## config.mk

```make
export PLATFORM = ihp-sg13g2
export DESIGN_NAME = imem_program_loader
export DESIGN_NICKNAME = d
export VERILOG_FILES = /design/src/rtl/kgp_pkg.sv /design/src/rtl/byte_word_assembler.sv /design/src/rtl/imem_program_loader.sv
export SDC_FILE = /design/constraint.sdc
export NUM_CORES = 1
export LEC_CHECK = 0
export ABC_AREA = 1
export BUFFER_PORTS_ARGS = -buffer_cell sg13g2_buf_4
export CAP_MARGIN = 10
export CORE_UTILIZATION = 54
export CTS_BUF_LIST = sg13g2_buf_8
export CTS_CLUSTER_DIAMETER = 150
export CTS_CLUSTER_SIZE = 6
export DETAILED_ROUTE_END_ITERATION = 7
export GPL_TIMING_DRIVEN = 1
export PLACE_DENSITY_LB_ADDON = 0.05
export SETUP_SLACK_MARGIN = 0.05
export SLEW_MARGIN = 20
export SYNTH_ARGS = -nofsm -noshare
export SYNTH_HDL_FRONTEND = slang
export SYNTH_HIERARCHICAL = 1
export SYNTH_SLANG_ARGS = --single-unit
```

## constraint.sdc

```tcl
create_clock -name clk -period 3.4 [get_ports clk]
set_clock_uncertainty 0.1 [all_clocks]
set_input_delay 0.68 -clock clk [delete_from_list [all_inputs] [get_ports clk]]
set_output_delay 0.68 -clock clk [all_outputs]
set_load 0.005 [all_outputs]
```

## src/rtl/kgp_pkg.sv

```systemverilog
// Shared definitions for the miniRISC boot loader and instruction path.
//   state_t    : loader FSM states
//   WORD_BYTES : bytes per instruction word on the boot stream
//   INSTR_W    : instruction word width, shared with imem and decode
package kgp_pkg;

  typedef enum logic [2:0] {
    S_HDR,
    S_DATA,
    S_CSUM,
    S_DONE,
    S_ERR
  } state_t;

  localparam int unsigned WORD_BYTES = 4;
  localparam int unsigned INSTR_W    = 32;

endpackage

```

## src/rtl/byte_word_assembler.sv

```systemverilog
// Assembles big-endian 32-bit words from a byte stream.
//   clk, rst   : clock, asynchronous active-high reset
//   clr        : synchronous clear of byte position and shift register
//   byte_en    : a byte transfers this cycle
//   byte_in    : the byte
//   word       : assembled word, valid while word_valid is high
//   word_valid : high in the cycle the 4th byte of a word transfers
module byte_word_assembler
  import kgp_pkg::*;
(
  input  logic               clk,
  input  logic               rst,
  input  logic               clr,
  input  logic               byte_en,
  input  logic [7:0]         byte_in,
  output logic [INSTR_W-1:0] word,
  output logic               word_valid
);

  logic [1:0]         cnt;
  // Only the first three bytes need storage; the 4th is used directly.
  logic [INSTR_W-9:0] sh;

  always_ff @(posedge clk or posedge rst) begin
    if (rst) begin
      cnt <= '0;
      sh  <= '0;
    end else if (clr) begin
      cnt <= '0;
      sh  <= '0;
    end else if (byte_en) begin
      cnt <= cnt + 2'd1;
      sh  <= {sh[INSTR_W-17:0], byte_in};
    end
  end

  assign word       = {sh, byte_in};
  assign word_valid = byte_en && (cnt == 2'(WORD_BYTES - 1));

endmodule

```

## src/rtl/imem_program_loader.sv

```systemverilog
// Boot loader: receives a framed byte stream (4-byte word count N, then N
// big-endian words) and writes it to the instruction memory at consecutive
// word addresses, holding the core in reset until the image is complete.
//   clk, rst        : clock, asynchronous active-high reset
//   in_valid/in_data/in_ready : byte stream handshake
//   reload          : restart loading from done or error
//   imem_we/imem_addr/imem_wdata : instruction memory write port
//   cpu_hold        : core reset, high until done
//   done, error     : image loaded / frame rejected
// Optional: define LOADER_CHECKSUM_EN to require a trailing XOR checksum word.
module imem_program_loader
  import kgp_pkg::*;
#(
  parameter int unsigned ADDR_W = 8
) (
  input  logic               clk,
  input  logic               rst,
  input  logic               in_valid,
  input  logic [7:0]         in_data,
  output logic               in_ready,
  input  logic               reload,
  output logic               imem_we,
  output logic [ADDR_W-1:0]  imem_addr,
  output logic [INSTR_W-1:0] imem_wdata,
  output logic               cpu_hold,
  output logic               done,
  output logic               error
);

  localparam logic [32:0] CAP = 33'(1) << ADDR_W;

  state_t               state;
  logic [ADDR_W-1:0]    idx;
  logic [ADDR_W:0]      nwords;
  logic [INSTR_W-1:0]   word;
  logic                 word_valid;
  logic                 accept;
  logic                 clr;
`ifdef LOADER_CHECKSUM_EN
  logic [INSTR_W-1:0]   acc;
`endif

  assign in_ready = (state == S_HDR) || (state == S_DATA) || (state == S_CSUM);
  assign accept   = in_valid && in_ready;
  assign clr      = reload && ((state == S_DONE) || (state == S_ERR));
  assign cpu_hold = ~done;

  byte_word_assembler u_asm (
    .clk        (clk),
    .rst        (rst),
    .clr        (clr),
    .byte_en    (accept),
    .byte_in    (in_data),
    .word       (word),
    .word_valid (word_valid)
  );

  always_ff @(posedge clk or posedge rst) begin
    if (rst) begin
      state      <= S_HDR;
      idx        <= '0;
      nwords     <= '0;
      imem_we    <= 1'b0;
      imem_addr  <= '0;
      imem_wdata <= '0;
      done       <= 1'b0;
      error      <= 1'b0;
`ifdef LOADER_CHECKSUM_EN
      acc        <= '0;
`endif
    end else begin
      imem_we <= 1'b0;
      case (state)
        S_HDR: begin
          if (word_valid) begin
            if ({1'b0, word} > CAP) begin
              state <= S_ERR;
              error <= 1'b1;
            end else if (word == '0) begin
`ifdef LOADER_CHECKSUM_EN
              state <= S_CSUM;
`else
              state <= S_DONE;
              done  <= 1'b1;
`endif
            end else begin
              state  <= S_DATA;
              idx    <= '0;
              nwords <= word[ADDR_W:0];
            end
          end
        end
        S_DATA: begin
          if (word_valid) begin
            imem_we    <= 1'b1;
            imem_addr  <= idx;
            imem_wdata <= word;
            idx        <= idx + ADDR_W'(1);
`ifdef LOADER_CHECKSUM_EN
            acc        <= acc ^ word;
`endif
            // The state leaves here with the strobe, which stops further
            // bytes; done itself is raised one cycle later in S_DONE so the
            // core is released only after the final write has landed.
            if (({1'b0, idx} + (ADDR_W+1)'(1)) == nwords) begin
`ifdef LOADER_CHECKSUM_EN
              state <= S_CSUM;
`else
              state <= S_DONE;
`endif
            end
          end
        end
`ifdef LOADER_CHECKSUM_EN
        S_CSUM: begin
          if (word_valid) begin
            if (word == acc) begin
              state <= S_DONE;
              done  <= 1'b1;
            end else begin
              state <= S_ERR;
              error <= 1'b1;
            end
          end
        end
`endif
        S_DONE: begin
          if (reload) begin
            state <= S_HDR;
            done  <= 1'b0;
            idx   <= '0;
`ifdef LOADER_CHECKSUM_EN
            acc   <= '0;
`endif
          end else begin
            done <= 1'b1;
          end
        end
        S_ERR: begin
          if (reload) begin
            state <= S_HDR;
            error <= 1'b0;
            idx   <= '0;
`ifdef LOADER_CHECKSUM_EN
            acc   <= '0;
`endif
          end
        end
        default: state <= S_HDR;
      endcase
    end
  end

endmodule
```

Word-level counts from Yosys, hierarchy flattened
Index checks and enable logic that the tools add are counted.
{"block": "op_classes", "n_addsub": 3, "mul": 0, "n_div": 0, "n_lt_le_gt_ge": 1, "n_eq_ne": 15, "shifts": 0, "muxes": 28, "bitwise_logic": 3, "reduce_logical": 19}
{"op": "$mux W24", "n": 2}
{"op": "$mux W8", "n": 5}
{"op": "$gt A32 B9 Y1 const B", "n": 1}
{"op": "$logic_not A32 Y1", "n": 1}
{"op": "$pmux W8 S3", "n": 1}
{"op": "$reduce_and A4 Y1", "n": 4}
{"op": "$mux W3", "n": 5}
{"op": "$ne A2 B1 Y1 const B", "n": 6}
{"op": "$add A8 B1 Y9 const B", "n": 1}
{"op": "$eq A9 B9 Y1", "n": 1}
{"op": "$mux W1", "n": 9}
{"op": "$pmux W3 S3", "n": 1}
{"op": "$add A8 B1 Y8 const B", "n": 1}
{"op": "$eq A3 B2 Y1 const B", "n": 2}
{"op": "$mux W2", "n": 3}
{"op": "$ne A2 B2 Y1 const B", "n": 3}
{"op": "$reduce_and A6 Y1", "n": 1}
{"op": "$reduce_bool A2 Y1", "n": 3}
{"op": "$pmux W1 S2", "n": 2}
{"op": "$eq A3 B1 Y1 const B", "n": 1}
{"op": "$eq A3 B3 Y1 const B", "n": 1}
{"op": "$logic_and A1 B1 Y1", "n": 3}
{"op": "$logic_not A3 Y1", "n": 1}
{"op": "$logic_or A1 B1 Y1", "n": 3}
{"op": "other kinds (6)", "n": 8}
{"block": "word_totals", "register_bits": 89, "latch_bits": 0, "ramBits": 0, "mem_bits_ro": 0, "inputBits": 12, "output_inout_bits": 45, "wordCells": 79, "n_memories": 0}

Logic depth before layout (Yosys ltp)
Gate-level depths: netlist (run 1).
{"block": "depth", "depth_word": 7, "ltp_mapped": 15, "ltp_nobuf": 15}

Cells and area by module
Netlist (run 1), hierarchy kept.
{"mod": "imem_program_loader", "n_inst": 1, "cells_each": 326, "area_each_um2": 5339.7, "seq_area_each_um2": 3086.3}
{"mod": "byte_word_assembler", "n_inst": 1, "cells_each": 123, "area_each_um2": 2033.9, "seq_area_each_um2": 1273.7}

Worst setup path before layout (run 1)
Ideal clock, no wire load.
{"block": "synth_timing", "path_type": "input port to flip-flop", "start": "input port in_data[4]", "end": "register nwords[0]", "setup_ns": 0.127, "t_arrival_ns": 1.623, "t_required_ns": 3.173, "slack_ns": 1.551, "stages": 12, "n_path_buf": 3, "cell_sequence": "buf_1 > nor4_1 > nand3_1 > nor3_1 > inv_1 > nand2_1 > nand2_1 > inv_1 > nand3b_1 > buf_2 > buf_4 > o21ai_1"}
{"block": "synth_via", "elab_chain_len": 3, "elab_cells_between_ends": 5, "cone_classes": "1 x order compare; 2 x bitwise; 2 x reduce/logical"}
{"item": "start: declaration", "line_no": "imem_program_loader.sv:19", "text": "input logic [7:0] in_data,"}
{"item": "$gt A32 B9 Y1 / $logic_not A32 Y1 (equally long branches)", "line_no": "imem_program_loader.sv:76, imem_program_loader.sv:79"}
{"item": "$not A1 Y1 (no source line)"}
{"item": "$reduce_and A4 Y1 (no source line) (*)"}
{"item": "end signal: assignment", "line_no": "imem_program_loader.sv:89", "text": "nwords <= word[ADDR_W:0];"}
{"item": "end: declaration", "line_no": "imem_program_loader.sv:34", "text": "logic [ADDR_W:0] nwords;"}
Mark *: on every way between the ends. The rest lies on a longest branch, timed or not.
A chain may end at the register's enable or synchronous reset.

Final worst setup path (run 1)
{"block": "layout_timing", "start": "input port in_valid", "end": "register idx[5]"}
{"block": "layout_via", "elab_chain_len": 4, "elab_cells_between_ends": 5, "cone_classes": "2 x eq/ne; 3 x reduce/logical"}
{"item": "start: declaration", "line_no": "imem_program_loader.sv:18", "text": "input logic in_valid,"}
{"item": "$logic_and A1 B1 Y1 (*)", "line_no": "imem_program_loader.sv:44", "text": "assign accept = in_valid && in_ready;"}
{"item": "via accept", "line_no": "imem_program_loader.sv:37", "text": "logic accept;"}
{"item": "$logic_and A1 B1 Y1 (*)", "line_no": "byte_word_assembler.sv:38", "text": "assign word_valid = byte_en && (cnt == 2'(WORD_BYTES - 1));"}
{"item": "via word_valid", "line_no": "imem_program_loader.sv:36", "text": "logic word_valid;"}
{"item": "$ne A2 B1 Y1 (no source line)"}
{"item": "$reduce_and A6 Y1 (no source line) (*)"}
{"item": "end signal: assignment", "line_no": "imem_program_loader.sv:98", "text": "idx <= idx + ADDR_W'(1);"}
{"item": "end: declaration", "line_no": "imem_program_loader.sv:33", "text": "logic [ADDR_W-1:0] idx;"}
Mark *: on every way through the listed nets, which the timed path passes. The rest lies on a longest branch.

==> results.sh, run 1 <==
export IMPL_status="complete, but fails checks"
export IMPL_failed_checks="max-fanout violations"
export IMPL_netlist_cell_type_count=28
export IMPL_dr_first_iter_drc_count=144
export IMPL_routedWlPerCell_um=22.91
export IMPL_maxSlewViolCount=0
export IMPL_remaining_global_route_overflow=0
export IMPL_layout_setup_ws_ns=1.394
export IMPL_critical_path_required_ns=3.41
export IMPL_worst_pin_slew_ns=0.3629
export IMPL_clock_tree_root_cell="sg13g2_buf_8"
export IMPL_boundaryPins=57
export IMPL_htree_num_levels=4
export IMPL_timing_hold_ws_ns=0.1887
export IMPL_postCtsHoldBufs=0
export IMPL_shortest_period_the_worst_path_allows_ns=2.006
export IMPL_combinationalPowerShare_pct=23.2
export IMPL_route_vias_total=3028
export IMPL_initial_utilization_pct=55.98
export IMPL_timing_critical_path_arrival_ns=2.01
export IMPL_remaining_drc_errors=0
export IMPL_drt_metal2_wl_um=6144
export IMPL_route_final_wire_length_um=12300
export IMPL_clkLatencyLatePin_ns=0.23
export IMPL_fraction_of_layout_instances_using_a_drive_strength_above_1_pct=14.90
export IMPL_routabilityCongestion=0.5108
export IMPL_post_drt_via_cell_ratio=5.639
export IMPL_max_clock_buf_depth=2
export IMPL_die_w_um=151.9
export IMPL_cap_viol_max_count=0
export IMPL_final_net_count=544
export IMPL_cp_start_kind="input port"
export IMPL_cts_sinks=89
export IMPL_synthToLayoutAreaGrowth_pct=16.98
export IMPL_grt_first_pass_wirelength_um=20480
export IMPL_slew_headroom_pct=85.53
export IMPL_metal3WireLength_um=6043
export IMPL_number_of_antenna_violations_at_the_first_check_in_global_routing=0
export IMPL_die_h_um=151.9
export IMPL_type_of_the_most_critical_hold_path="reg -> reg"
export IMPL_cts_buffers=17
export IMPL_ff_latch_area_um2=4360
export IMPL_cell_internal_pwr_uw=2812
export IMPL_postLayoutCoreUtil_pct=65.48
export IMPL_synth_seq_cells=89
export IMPL_antenna_diode_count=0
export IMPL_grt_pass1_vias=3273
export IMPL_crit_path_end_kind="flip-flop"
export IMPL_finalNonFillerCells=537
export IMPL_antenna_left=0
export IMPL_synth_fp_nets=461
export IMPL_setup_repair_after_global_routing_missed_its_margin="false"
export IMPL_seq_power_share_pct=59.5
export IMPL_num_fill_cells=666
export IMPL_dp_slack_ns=1.170
export IMPL_metal4_length_um=112
export IMPL_cts_repair_resize_count=0
export IMPL_layout_cells_most_common_list="sg13g2_nand2_1, sg13g2_dfrbpq_1, sg13g2_inv_1, sg13g2_buf_4, sg13g2_nor2_1"
export IMPL_tritoncts_clock_tree="built"
export IMPL_synth_seq_area_share_pct=59.13
export IMPL_final_hold_violation_count=0
export IMPL_path_clk_slew_ns=0.03
export IMPL_count_of_inserted_tapcells=0
export IMPL_synthesis_area_per_instance_um2=16.42
export IMPL_synthesis_yosys_warnings=4
export IMPL_power_share_switching_pct=22.97
export IMPL_drt_pass1_iterations=4
export IMPL_final_setup_tns_ns=0
export IMPL_netlist_area_um2=7374
export IMPL_post_route_period_util_pct=59.00
export IMPL_placedCellCount=513
export IMPL_placementRows=30
export IMPL_dp_final_hpwl_um=9422
export IMPL_placeableCoreArea_um2=13170
export IMPL_maxClockFrequency_ghz=0.4985
export IMPL_groute_usage_overall_pct=7.741
export IMPL_layout_cells_most_common="sg13g2_nand2_1"
export IMPL_post_cts_setup_inserts=0
export IMPL_clock_power_share_pct=17.3
export IMPL_combined_area_of_the_multi_input_logic_cells_um2=2406
export IMPL_power_per_cell_area_nw_per_um2=423.3
export IMPL_fanout_violations=1
export IMPL_design_die_area_um2=23060
export IMPL_maximum_number_of_pins_on_one_net_before_global_route_repair=17
export IMPL_port_buffers=56
export IMPL_path_max_fanout=8
export IMPL_setup_viol=0
export IMPL_total_switching_power_uw=838.8
export IMPL_static_leakage_power_uw=0.3360
export IMPL_worst_setup_path_class="in -> reg"
export IMPL_gate_count_of_the_mapped_netlist=449
export IMPL_vdd_ir_drop_worst_mv=5.952
## worst paths after layout
path / start / to / cells past startpoint / slack (ns)
min in group asynchronous: rst / u_asm/sh[17] / 2 / 0.63
min: u_asm/sh[21] / u_asm/sh[21] / 2 / 0.19
max in group asynchronous: rst / imem_addr[6] / 5 / 1.85
min reg2reg: u_asm/sh[21] / u_asm/sh[21] / 2 / 0.19
max reg2reg: state[0] / idx[5] / 13 / 1.49
max: in_valid / idx[5] / 11 / 1.39
## cells by family after synthesis
family | Yosys count | share of synthesized area (%)
and+or+nand+nor | 183 | 19.81
buffers and inverters | 93 | 8.243
DFF | 89 | 59.13
AOI/OAI and AO/OA | 63 | 7.848
muxes | 17 | 4.183
xor gates and xnor gates | 4 | 0.7874
## registers in the layout, summed over array words and instances (netlist names)
register / cells
imem_wdata: 32
nwords: 9
state: 3
u_asm/sh: 24
error: 1
imem_we: 1
done: 1
u_asm/cnt: 2
idx: 8
imem_addr: 8
## cell usage after synthesis
cell type / count / area (µm²)
sg13g2_nor2_1: 38 / 275.8
sg13g2_nor2b_1: 3 / 27.22
sg13g2_xor2_1: 1 / 14.52
sg13g2_a21o_1: 1 / 12.70
sg13g2_a22oi_1: 2 / 21.70
sg13g2_dfrbpq_1: 89 / 4360
sg13g2_inv_1: 69 / 375.6
sg13g2_mux2_1: 17 / 308.4
sg13g2_nand2_2: 2 / 21.77
sg13g2_buf_1: 16 / 116.1
sg13g2_and2_1: 1 / 9.072
sg13g2_nor2b_2: 1 / 12.70
sg13g2_o21ai_1: 32 / 290.3
sg13g2_nor3_2: 1 / 16.33
sg13g2_nand3_1: 21 / 190.5
sg13g2_nand4_1: 4 / 43.55
sg13g2_nor4_1: 4 / 43.55
sg13g2_nor2_2: 2 / 21.77
sg13g2_nor3_1: 2 / 18.14
sg13g2_inv_2: 1 / 7.258
sg13g2_xnor2_1: 3 / 43.55
sg13g2_nand3b_1: 1 / 12.70
sg13g2_nand2b_1: 11 / 99.79
sg13g2_a21oi_1: 28 / 254.0
sg13g2_buf_8: 2 / 47.17
sg13g2_nand2_1: 92 / 667.7
sg13g2_buf_2: 2 / 18.14
sg13g2_buf_4: 3 / 43.55
## area by class of cell
cell class	count	share of cell area (%)
Clock buffer	17	4.649
Sequential cell	89	50.55
Clock inverter	7	0.4417
Multi-Input combinational cell	267	27.89
Timing Repair Buffer	87	12.03
Inverter	70	4.438
## stage by stage
| step | total power, µW | instance area [µm²] |
|---|---|---|
| floorplan | 2606 | 7374 |
| global placement | 3026 | 8187 |
| detailed placement | 3049 | 8187 |
| CTS | 3691 | 8626 |
| global route | 3867 | 8626 |
| finish | 3652 | 8626 |
## worst max-delay path: stages
cell,delay (ns)
sg13g2_buf_4,0.06
sg13g2_and2_1,0.14
sg13g2_nand3_1,0.12
sg13g2_inv_1,0.08
sg13g2_nor2_1,0.05
sg13g2_nand2b_1,0.13
sg13g2_a21o_1,0.13
sg13g2_a21oi_1,0.08
sg13g2_nand3_1,0.33
sg13g2_nand2_1,0.12
sg13g2_nand2_1,0.07
## routing by layer
layer / up-vias / part of all wire [%] / track usage (%)
Metal5: - / 0 / 0
Metal4: 0 / 0.91 / 0.01964
Metal3: 34 / 49 / 13.17
Metal2: 1333 / 50 / 18.36
Metal1: 1661 / - / -
## power by group through the flow
stage                     Sequential [µW]  Combinational, µW  Clock (µW)
after floorplan                      2130                471           0
after global placement               2190                840           0
after detailed placement             2190                856           0
after CTS                            2180                865         645
after global routing                 2220                960         690
final                                2170                847         631
Power figures use the tool's default switching activity.
==> run 2: changes to the inputs <==
CORE_UTILIZATION = 53   (was 54)
clock period = 1.8 ns   (was 3.4 ns; I/O delays follow)
==> results.sh, run 2 (synthesis results as in run 1) <==
export IMPL_clock_tree_root_cell="sg13g2_buf_8"
export IMPL_maximum_number_of_pins_on_one_net_before_global_route_repair=17
export IMPL_power_per_cell_area_nw_per_um2=794.7
export IMPL_path_clk_slew_ns=0.03
export IMPL_static_leakage_power_uw=0.3360
export IMPL_port_buffers=56
export IMPL_crit_path_frequent_cell="sg13g2_nand2_1"
export IMPL_finalNonFillerCells=549
export IMPL_status="complete, but fails checks"
export IMPL_grt_first_pass_wirelength_um=21050
export IMPL_layout_top_registers="imem_wdata (32), u_asm/sh (24), nwords (9)"
export IMPL_rrSetupSlack_ns=0.23
export IMPL_timing_hold_worst_path_depth=2
export IMPL_count_of_inserted_tapcells=0
export IMPL_dp_final_hpwl_um=9814
export IMPL_dr_first_iter_drc_count=98
export IMPL_final_setup_tns_ns=0
export IMPL_htree_num_levels=4
export IMPL_placeableCoreArea_um2=13340
export IMPL_timing_critical_path_arrival_ns=1.59
export IMPL_critical_path_n_buffers_inverters=3
export IMPL_timing_hold_worst_endpoint="u_asm/sh[23]"
export IMPL_initial_utilization_pct=55.29
export IMPL_drt_pass1_iterations=4
export IMPL_routedWlPerCell_um=22.93
export IMPL_critical_r2r_launch="state[1]"
export IMPL_die_w_um=153.0
export IMPL_final_net_count=556
export IMPL_routabilityCongestion=0.5005
export IMPL_setup_repair_after_global_routing_missed_its_margin="false"
export IMPL_post_route_period_util_pct=87.48
export IMPL_final_hold_violation_count=0
export IMPL_setup_viol=0
export IMPL_grt_pass1_vias=3392
export IMPL_worst_path_dominant_cell_family="simple AND/OR/NAND/NOR gates"
export IMPL_number_of_flip_flops_in_the_largest_register=32
export IMPL_critical_path_required_ns=1.81
export IMPL_cts_buffers=17
export IMPL_failed_checks="max-fanout violations"
export IMPL_route_vias_total=3063
export IMPL_remaining_global_route_overflow=0
export IMPL_placedCellCount=522
export IMPL_cts_sinks=89
export IMPL_boundaryPins=57
export IMPL_placementRows=30
export IMPL_vdd_ir_drop_worst_mv=8.482
export IMPL_slew_headroom_pct=90.90
export IMPL_num_fill_cells=685
export IMPL_critical_path_slowest_cell="sg13g2_dfrbpq_2"
export IMPL_path_max_fanout=8
export IMPL_cp_start_kind="flip-flop"
export IMPL_synthToLayoutAreaGrowth_pct=18.82
export IMPL_regToRegEndpoint="idx[1]"
export IMPL_shortest_period_the_worst_path_allows_ns=1.575
export IMPL_design_die_area_um2=23390
export IMPL_hp_start="u_asm/sh[23]"
export IMPL_cap_viol_max_count=0
export IMPL_remaining_drc_errors=0
export IMPL_route_final_wire_length_um=12590
export IMPL_fraction_of_layout_instances_using_a_drive_strength_above_1_pct=17.49
export IMPL_timing_hold_ws_ns=0.1929
export IMPL_fanout_violations=1
export IMPL_number_of_antenna_violations_at_the_first_check_in_global_routing=0
export IMPL_post_drt_via_cell_ratio=5.579
export IMPL_worst_r2r_path_depth=14
export IMPL_tritoncts_clock_tree="built"
export IMPL_clkLatencyLatePin_ns=0.23
export IMPL_antenna_left=0
export IMPL_worst_path_largest_cell_delay_ns=0.20
export IMPL_critical_path_cell_chain="nand2_1 -> inv_1 -> nor2_2 -> and2_2 -> nand3_1 -> inv_2 -> nor2_1 -> nand2b_2 -> a21o_1 -> a21oi_1 -> nand3_1 -> buf_2 -> nand2_1 -> nand2_1"
export IMPL_maxSlewViolCount=0
export IMPL_groute_usage_overall_pct=7.859
export IMPL_max_clock_buf_depth=2
export IMPL_layout_cells_most_common="sg13g2_nand2_1"
export IMPL_die_h_um=153.0
export IMPL_antenna_diode_count=0
export IMPL_crit_path_end_kind="flip-flop"
export IMPL_worst_setup_path_class="reg -> reg"
export IMPL_type_of_the_most_critical_hold_path="reg -> reg"
export IMPL_worst_pin_slew_ns=0.2282
export IMPL_maxClockFrequency_ghz=0.6350
export IMPL_largest_register="imem_wdata"
export IMPL_layout_cells_most_common_list="sg13g2_nand2_1, sg13g2_dfrbpq_1, sg13g2_inv_1, sg13g2_buf_4, sg13g2_nor2_1"
run 2: through the flow:
step           total power [µW]  util, %  cell area, µm²  setup slack, ns
4_1_cts                    7000    65.42            8724          0.04859
5_1_grt                    7362    65.70            8762          0.04261
2_1_floorplan              4918        -            7376           0.2705
3_3_place_gp               5753    62.10            8281          0.04574
6_report                   6963    65.70            8762           0.2253
3_5_place_dp               5794    62.10            8281          0.02394
run 2: cell type report:
type / instances / area, µm² / share of cell area (%)
clock buffer: 17 / 401.0 / 4.577
timing repair buffer: 99 / 1156 / 13.19
inverter: 70 / 386.5 / 4.411
multi-input combinational: 267 / 2417 / 27.58
clock inverter: 7 / 38.10 / 0.4349
sequential: 89 / 4364 / 49.80
run 2: layer usage:
layer | up-vias | GRT usage [%] | routed length [µm]
Metal1 | 1676 | - | -
Metal2 | 1359 | 18.40 | 6293
Metal3 | 28 | 13.56 | 6121
Metal4 | 0 | 0 | 172
Metal5 | - | 0 | 0
run 2: repair_timing:
action | in CTS | in global routing
setup buffers | 0 | 3
hold buffers | 0 | 0
pin swaps | 0 | 3
resized for setup | 2 | 6
cloned | 0 | 0
setup endpoints to repair | 11 | 45
run 2: worst max path at each step:
stage | start | endpoint | slack, ns | depth (start not counted)
2_1_floorplan | in_data[4] | nwords[0] | 0.27 | 12
3_3_place_gp | in_valid | imem_wdata[9] | 0.05 | 9
3_5_place_dp | state[1] | idx[1] | 0.02 | 14
4_1_cts | state[1] | idx[6] | 0.05 | 14
5_1_grt | state[0] | state[1] | 0.04 | 15
6_report | state[1] | idx[1] | 0.23 | 14
run 2: worst register-to-register path, stage by stage (launching register included):
cell and delay (ns):
sg13g2_dfrbpq_2 0.20, sg13g2_nand2_1 0.04, sg13g2_inv_1 0.06, sg13g2_nor2_2 0.07
sg13g2_and2_2 0.13, sg13g2_nand3_1 0.12, sg13g2_inv_2 0.06, sg13g2_nor2_1 0.05
sg13g2_nand2b_2 0.13, sg13g2_a21o_1 0.12, sg13g2_a21oi_1 0.07, sg13g2_nand3_1 0.08
sg13g2_buf_2 0.13, sg13g2_nand2_1 0.05, sg13g2_nand2_1 0.05
run 2: report_power, final:
group          switching, µW  internal, µW
clock network            492           699
registers                359          3760
logic                    758           899
total                   1610          5350
